## src/rtl/st506_seek_controller.sv

```systemverilog
`default_nettype none
// ============================================================================
// Module   : st506_seek_controller
// Purpose  : Multi-drive ST-506 seek/recalibrate sequencer. Tracks each
//            drive's cylinder and calibration flag, and generates timed
//            STEP/DIRECTION sequences in normal or buffered step mode. It then
//            waits for SEEK COMPLETE with a timeout and reports a status code.
// Revision : 1.0 - initial release
// ============================================================================
module st506_seek_controller #(
    parameter int NUM_DRIVES = 4,
    parameter int CYL_WIDTH  = 11,
    parameter int DIR_SETUP  = 300,
    parameter int STEP_HOLD  = 300,
    parameter int RECAL_MAX  = 1024,
    localparam int DW = (NUM_DRIVES > 1) ? $clog2(NUM_DRIVES) : 1
) (
    input  logic                 clk,
    input  logic                 reset,
    input  logic                 cmd_valid,
    output logic                 cmd_ready,
    input  logic                 cmd_recal,
    input  logic [DW-1:0]        cmd_drive,
    input  logic [CYL_WIDTH-1:0] cmd_cyl,
    input  logic                 buffered_mode,
    input  logic [15:0]          step_pulse_width,
    input  logic [15:0]          step_period,
    input  logic [15:0]          buf_period,
    input  logic [31:0]          timeout_cycles,
    input  logic                 seek_complete,
    input  logic                 at_track00,
    output logic                 step_pulse,
    output logic                 step_dir,
    output logic [DW-1:0]        active_drive,
    output logic                 busy,
    output logic                 done,
    output logic [1:0]           err_code,
    input  logic [DW-1:0]        query_drive,
    output logic [CYL_WIDTH-1:0] cyl_out,
    output logic                 cyl_valid_out
);

    // Phase lengths below one cycle are stretched to one so every phase is observable.
    localparam int                   c_rcw        = $clog2(RECAL_MAX + 1);
    localparam logic [31:0]          c_setup_last = (DIR_SETUP > 1) ? 32'(DIR_SETUP - 1) : 32'd0;
    localparam logic [31:0]          c_hold_last  = (STEP_HOLD > 1) ? 32'(STEP_HOLD - 1) : 32'd0;
    localparam logic [c_rcw-1:0]     c_recal_max  = c_rcw'(RECAL_MAX);
    localparam logic [c_rcw-1:0]     c_rc_one     = c_rcw'(1);
    localparam logic [CYL_WIDTH-1:0] c_cyl_max    = '1;
    localparam logic [CYL_WIDTH-1:0] c_cyl_one    = CYL_WIDTH'(1);

    localparam logic [2:0] c_st_idle   = 3'd0;
    localparam logic [2:0] c_st_setup  = 3'd1;
    localparam logic [2:0] c_st_pulse  = 3'd2;
    localparam logic [2:0] c_st_hold   = 3'd3;
    localparam logic [2:0] c_st_gap    = 3'd4;
    localparam logic [2:0] c_st_settle = 3'd5;

    logic [2:0]            r_state;
    logic [31:0]           r_cnt;
    logic [DW-1:0]         r_drive;
    logic                  r_recal;
    logic [CYL_WIDTH-1:0]  r_remaining;
    logic [c_rcw-1:0]      r_recal_cnt;
    logic [15:0]           r_width;
    logic [15:0]           r_gap;
    logic [31:0]           r_timeout;
    logic                  r_step_pulse;
    logic                  r_step_dir;
    logic                  r_done;
    logic [1:0]            r_err;
    logic [CYL_WIDTH-1:0]  r_cyl [NUM_DRIVES];
    logic [NUM_DRIVES-1:0] r_valid;

    logic                  w_phase_end;
    logic                  w_gap_end;
    logic [CYL_WIDTH-1:0]  w_cur_cyl;
    logic                  w_cur_valid;
    logic [CYL_WIDTH-1:0]  w_diff;
    logic [CYL_WIDTH-1:0]  w_step_cyl;
    logic [15:0]           w_width_in;
    logic [15:0]           w_gap_in;

    assign w_cur_cyl   = r_cyl[cmd_drive];
    assign w_cur_valid = r_valid[cmd_drive];
    assign w_diff      = (cmd_cyl > w_cur_cyl) ? (cmd_cyl - w_cur_cyl) : (w_cur_cyl - cmd_cyl);
    assign w_width_in  = (step_pulse_width == 16'd0) ? 16'd1 : step_pulse_width;
    // Recalibration always uses the normal step rate; buffered mode only speeds up seeks.
    assign w_gap_in    = (cmd_recal || !buffered_mode) ? step_period : buf_period;

    // Detect the last cycle of the current timed phase.
    always_comb begin
        w_phase_end = 1'b0;
        case (r_state)
            c_st_setup: w_phase_end = (r_cnt == c_setup_last);
            c_st_pulse: w_phase_end = (r_cnt == {16'd0, r_width - 16'd1});
            c_st_hold:  w_phase_end = (r_cnt == c_hold_last);
            c_st_gap:   w_phase_end = (r_cnt == {16'd0, r_gap - 16'd1});
            default:    w_phase_end = 1'b0;
        endcase
    end

    // A zero-length gap ends together with the hold phase.
    assign w_gap_end = w_phase_end &&
                       ((r_state == c_st_gap) || ((r_state == c_st_hold) && (r_gap == 16'd0)));

    // Cylinder after one step in the current direction, clamped at both ends.
    always_comb begin
        w_step_cyl = r_cyl[r_drive];
        if (r_step_dir) begin
            if (r_cyl[r_drive] != c_cyl_max) w_step_cyl = r_cyl[r_drive] + c_cyl_one;
        end else begin
            if (r_cyl[r_drive] != '0) w_step_cyl = r_cyl[r_drive] - c_cyl_one;
        end
    end

    // Command sequencer, per-drive position tracking and status reporting.
    always_ff @(posedge clk or posedge reset) begin
        if (reset) begin
            r_state      <= c_st_idle;
            r_cnt        <= '0;
            r_drive      <= '0;
            r_recal      <= 1'b0;
            r_remaining  <= '0;
            r_recal_cnt  <= '0;
            r_width      <= 16'd1;
            r_gap        <= '0;
            r_timeout    <= '0;
            r_step_pulse <= 1'b0;
            r_step_dir   <= 1'b0;
            r_done       <= 1'b0;
            r_err        <= 2'b00;
            r_valid      <= '0;
            for (int i = 0; i < NUM_DRIVES; i++) begin
                r_cyl[i] <= '0;
            end
        end else begin
            r_done <= 1'b0;
            case (r_state)
                c_st_idle: begin
                    if (cmd_valid) begin
                        r_drive     <= cmd_drive;
                        r_recal     <= cmd_recal;
                        r_width     <= w_width_in;
                        r_gap       <= w_gap_in;
                        r_timeout   <= timeout_cycles;
                        r_err       <= 2'b00;
                        r_cnt       <= '0;
                        r_recal_cnt <= '0;
                        if (cmd_recal) begin
                            r_step_dir <= 1'b0;
                            if (at_track00) begin
                                r_cyl[cmd_drive]   <= '0;
                                r_valid[cmd_drive] <= 1'b1;
                                r_state            <= c_st_settle;
                            end else begin
                                r_valid[cmd_drive] <= 1'b0;
                                r_state            <= c_st_setup;
                            end
                        end else if (!w_cur_valid) begin
                            r_done <= 1'b1;
                            r_err  <= 2'b11;
                        end else if (cmd_cyl == w_cur_cyl) begin
                            r_done <= 1'b1;
                        end else begin
                            r_step_dir  <= (cmd_cyl > w_cur_cyl);
                            r_remaining <= w_diff;
                            r_state     <= c_st_setup;
                        end
                    end
                end
                c_st_setup: begin
                    if (w_phase_end) begin
                        r_cnt          <= '0;
                        r_step_pulse   <= 1'b1;
                        r_cyl[r_drive] <= w_step_cyl;
                        if (r_recal) r_recal_cnt <= r_recal_cnt + c_rc_one;
                        else         r_remaining <= r_remaining - c_cyl_one;
                        r_state        <= c_st_pulse;
                    end else begin
                        r_cnt <= r_cnt + 32'd1;
                    end
                end
                c_st_pulse: begin
                    if (w_phase_end) begin
                        r_cnt        <= '0;
                        r_step_pulse <= 1'b0;
                        r_state      <= c_st_hold;
                    end else begin
                        r_cnt <= r_cnt + 32'd1;
                    end
                end
                c_st_hold: begin
                    if (w_phase_end) begin
                        r_cnt   <= '0;
                        r_state <= c_st_gap;
                    end else begin
                        r_cnt <= r_cnt + 32'd1;
                    end
                end
                c_st_gap: begin
                    if (!w_phase_end) r_cnt <= r_cnt + 32'd1;
                end
                c_st_settle: begin
                    if (seek_complete) begin
                        r_done  <= 1'b1;
                        r_err   <= 2'b00;
                        r_state <= c_st_idle;
                    end else if (r_cnt >= r_timeout) begin
                        r_done           <= 1'b1;
                        r_err            <= 2'b01;
                        r_valid[r_drive] <= 1'b0;
                        r_state          <= c_st_idle;
                    end else begin
                        r_cnt <= r_cnt + 32'd1;
                    end
                end
                default: r_state <= c_st_idle;
            endcase

            // End of an inter-step gap: decide whether to step again, settle or give up.
            // Track 0 is checked before the step budget so the last allowed step can still succeed.
            if (w_gap_end) begin
                r_cnt <= '0;
                if (!r_recal) begin
                    r_state <= (r_remaining != '0) ? c_st_setup : c_st_settle;
                end else if (at_track00) begin
                    r_cyl[r_drive]   <= '0;
                    r_valid[r_drive] <= 1'b1;
                    r_state          <= c_st_settle;
                end else if (r_recal_cnt == c_recal_max) begin
                    r_done  <= 1'b1;
                    r_err   <= 2'b10;
                    r_state <= c_st_idle;
                end else begin
                    r_state <= c_st_setup;
                end
            end
        end
    end

    assign cmd_ready     = (r_state == c_st_idle);
    assign busy          = (r_state != c_st_idle);
    assign step_pulse    = r_step_pulse;
    assign step_dir      = r_step_dir;
    assign active_drive  = r_drive;
    assign done          = r_done;
    assign err_code      = r_err;
    assign cyl_out       = r_cyl[query_drive];
    assign cyl_valid_out = r_valid[query_drive];

endmodule
`default_nettype wire

```

## config.mk

```make
export PLATFORM = asap7
export DESIGN_NAME = st506_seek_controller
export DESIGN_NICKNAME = d
export VERILOG_FILES = /design/src/rtl/st506_seek_controller.sv
export SDC_FILE = /design/constraint.sdc
export NUM_CORES = 1
export LEC_CHECK = 0
export BUFFER_PORTS_ARGS = -buffer_cell BUFx2_ASAP7_75t_R
export CAP_MARGIN = 20
export CORE_ASPECT_RATIO = 0.7
export CORE_MARGIN = 2
export CORE_UTILIZATION = 35
export CORNER = BC
export DETAILED_ROUTE_END_ITERATION = 16
export PLACE_DENSITY = 0.51
export SETUP_SLACK_MARGIN = 30.0
export SLEW_MARGIN = 20
export SYNTH_ARGS = -nofsm -noshare
export SYNTH_HDL_FRONTEND = slang
export SYNTH_SLANG_ARGS = --single-unit
```

## constraint.sdc

```tcl
# times in ps, capacitances in fF
create_clock -name clk -period 799 [get_ports clk]
set_input_delay 199.75 -clock clk [delete_from_list [all_inputs] [get_ports clk]]
set_output_delay 199.75 -clock clk [all_outputs]
set_load 0.5 [all_outputs]
```

==> flow_summary.ini <==
[cts]
insertion_delay_ps = 68
clockBufferDepth = 2
cts_tree = done
cts_setup_buffers = 0
cts-resized-gates = 0
cts-htree-levels = 4
cts_buffers = 17
path_clk_slew_ps = 13
ctsHoldBuffers = 0
root_buffer = BUFx8
cts.sinks = 177

[sta]
max_freq_mhz = 1760
hold_viol_final = 0
slew_headroom_pct = 34.4
setup_viol = 0
fin_crit_ps = 567
tightest_slew_ps = 210
period_share_pct = 70.9
slew_violations = 0
setup-tns-final_ps = 0
finClkSkew_ps = 10.4
rsz0062_at_grt = false

[worst_setup_path]
crit-reg2reg-launch = r_state[2]$_DFFE_PP0P_
path_class = primary input to flop
cp_max_fo = 51
cp.arrival_ps = 609
critPathTopFamily = simple AND/OR/NAND/NOR gates
required_ps = 842
crit_path_start_kind = primary input
r2r_slack_ps = 238
critPathLaunch = cmd_drive[1]
cp_slowest_cell = NAND2x1
end_kind = flop
crit_top_cell = AO211x2
max_stage_delay_ps = 65
cp_cell_sequence = BUFx2 -> INVx1 -> AO21x1 -> OAI21x1 -> XNOR2x2 -> AND5x1 -> AO211x2 -> AO211x2 -> OR5x1 -> NAND2x1 -> AO22x2
path_buf_inv = 2

[routing]
vias_per_cell = 8.15
route.detailed.drc = 0
ant_nets = 0
drt_pass1_iterations = 4
wl_per_cell_um = 2.87
vias = 16579
drtIter0Drc = 500
wl_mm = 5.84

[job]
cap_violations = 0

[die]
std_cell_rows = 75
coreArea_sq_um = 592
die_y_um = 24.5
start_util_pct = 35.5
ios = 123
fp.dieW_um = 33.3
die_area_sq_um = 816

[global_routing]
grt_overflow_total = 0
grt_pass1_vias = 13995
grt_first_pass_wirelength_mm = 8.49
grt_max_degree = 52
grtUsageTotal_pct = 8.42

[status]
status = completed

[synthesis]
netlist_area_sq_um = 210
yosysSeqAreaShare_pct = 31.9
syn_inst = 1613
ys_ff_latch = 177
synthArstFlopShare_pct = 100
synthTopCellsByArea = DFFASRHQNx1, NAND2x1, AO21x1
synth_comb_area_leader = compound AO/OA/AOI/OAI gates
ys.flop_type = DFFASRHQNx1
synth_top_area_share_pct = 31.9
yosysTopAreaCell = DFFASRHQNx1
yosys_warnings = 1
synth.distinct_cells = 46
syn_avg_cell_area_sq_um = 0.130
synth_fa_ha_area_share_pct = 1.50
synth_xor_area_share_pct = 4.73
synthSimpleGateAreaFrac_pct = 25.1
synth-compound-area-share_pct = 29.7

[placement]
place.gp.congestion = 0.582
place_area_sq_um = 224
dp_hpwl_mm = 4.35
numPortBuffers = 122

[cells_and_area]
utilization_pct = 39.2
layout_common_cells = DFFASRHQNx1, TIEHIx1, NAND2x1
area_growth_pct = 10.3
fin_nets = 1935
diodes = 0
fin_area_sq_um = 232
drive_gt1_share_pct = 30.9

[power_and_ir_drop]
leakage_nw = 127
powerDensity_nw_per_um2 = 8990
irDropWorstVdd_mv = 3.03
total_power_mw = 2.09

[min_path]
min_path_type = flop to flop
worstHoldStart = r_cyl[6]$_DFF_PP0_
==> worst paths after layout <==
kind,end,depth (start not counted)
max,r_remaining[8]$_DFFE_PP0P_,11
min reg2reg,r_cyl[6]$_DFF_PP0_,1
min in group asynchronous,r_recal_cnt[2]$_DFFE_PP0P_,2
max in group asynchronous,r_cyl[35]$_DFF_PP0_,3
max reg2reg,r_cnt[26]$_DFFE_PP0P_,11
min,r_cyl[6]$_DFF_PP0_,1
==> registers in the layout, indices dropped and copies added (netlist names) <==
signal	cells
r_cyl	44
r_cnt	32
r_timeout	32
r_gap	16
r_width	16
r_recal_cnt	11
r_remaining	11
r_valid	4
r_state	3
active_drive	2
err_code	2
done	1
r_recal	1
step_dir	1
step_pulse	1
==> where the power goes <==
part / leakage (nW) / internal (mW) / switching, mW / total, mW
combinational: 101 / 0.567 / 0.589 / 1.16
sequential: 19.6 / 0.407 / 0.139 / 0.546
clock: 6.81 / 0.222 / 0.161 / 0.383
==> layout make-up <==
| class | instances | area, sq um |
|---|---|---|
| Clock buffer | 20 | 5.89 |
| Tie cell | 177 | 7.74 |
| Inverter | 141 | 6.20 |
| Clock inverter | 12 | 1.57 |
| Tap cell | 188 | 5.48 |
| Sequential cell | 177 | 67.1 |
| Fill cell | 3042 | 360 |
| Multi-Input combinational cell | 1188 | 128 |
| Timing Repair Buffer | 131 | 9.68 |
==> per-layer routing <==
metal | up-vias | GRT usage (%) | wire length (um)
M3 | 1014 | 13.7 | 2360
M7 | - | 0 | 0
M5 | 4 | 2.13 | 165
M4 | 113 | 2.90 | 611
M1 | 6028 | - | -
M6 | 0 | 0 | 1
M2 | 9420 | 22.9 | 2700
==> Yosys cell counts (10+ instances only) <==
cell / number
OA211x2: 69
AND4x1: 36
XOR2x2: 10
DFFASRHQNx1: 177
AOI21x1: 32
NAND2x1: 153
OR4x1: 29
OAI22x1: 49
AND5x1: 10
AO22x1: 15
OR5x1: 12
AND3x1: 63
AO21x1: 136
OR2x2: 39
AND2x2: 66
OAI21x1: 51
AOI211x1: 13
MAJx2: 24
AO32x1: 12
BUFx2: 84
OR3x1: 73
NOR2x1: 58
AO221x1: 13
BUFx6f: 10
NOR3x1: 10
NAND3x1: 10
XNOR2x2: 52
OA21x2: 113
INVx1: 141
BUFx3: 10
==> metrics by stage <==
stage / setup WS [ps] / hold WS [ps] / std cells
floorplan: 140 / 37.3 / 1789
global placement: 189 / 38.7 / 2002
detailed placement: 181 / 38.7 / 2002
CTS: 242 / 39.1 / 2034
global route: 223 / 39.6 / 2034
finish: 232 / 38.5 / 2034
==> logic make-up after synthesis <==
group           after synthesis
fa+ha+maj                    24
other cells                   1
buf+inv                     247
simple gates                564
xor+xnor                     62
compound gates              538
flops                       177
Power figures use the tool's default switching activity.
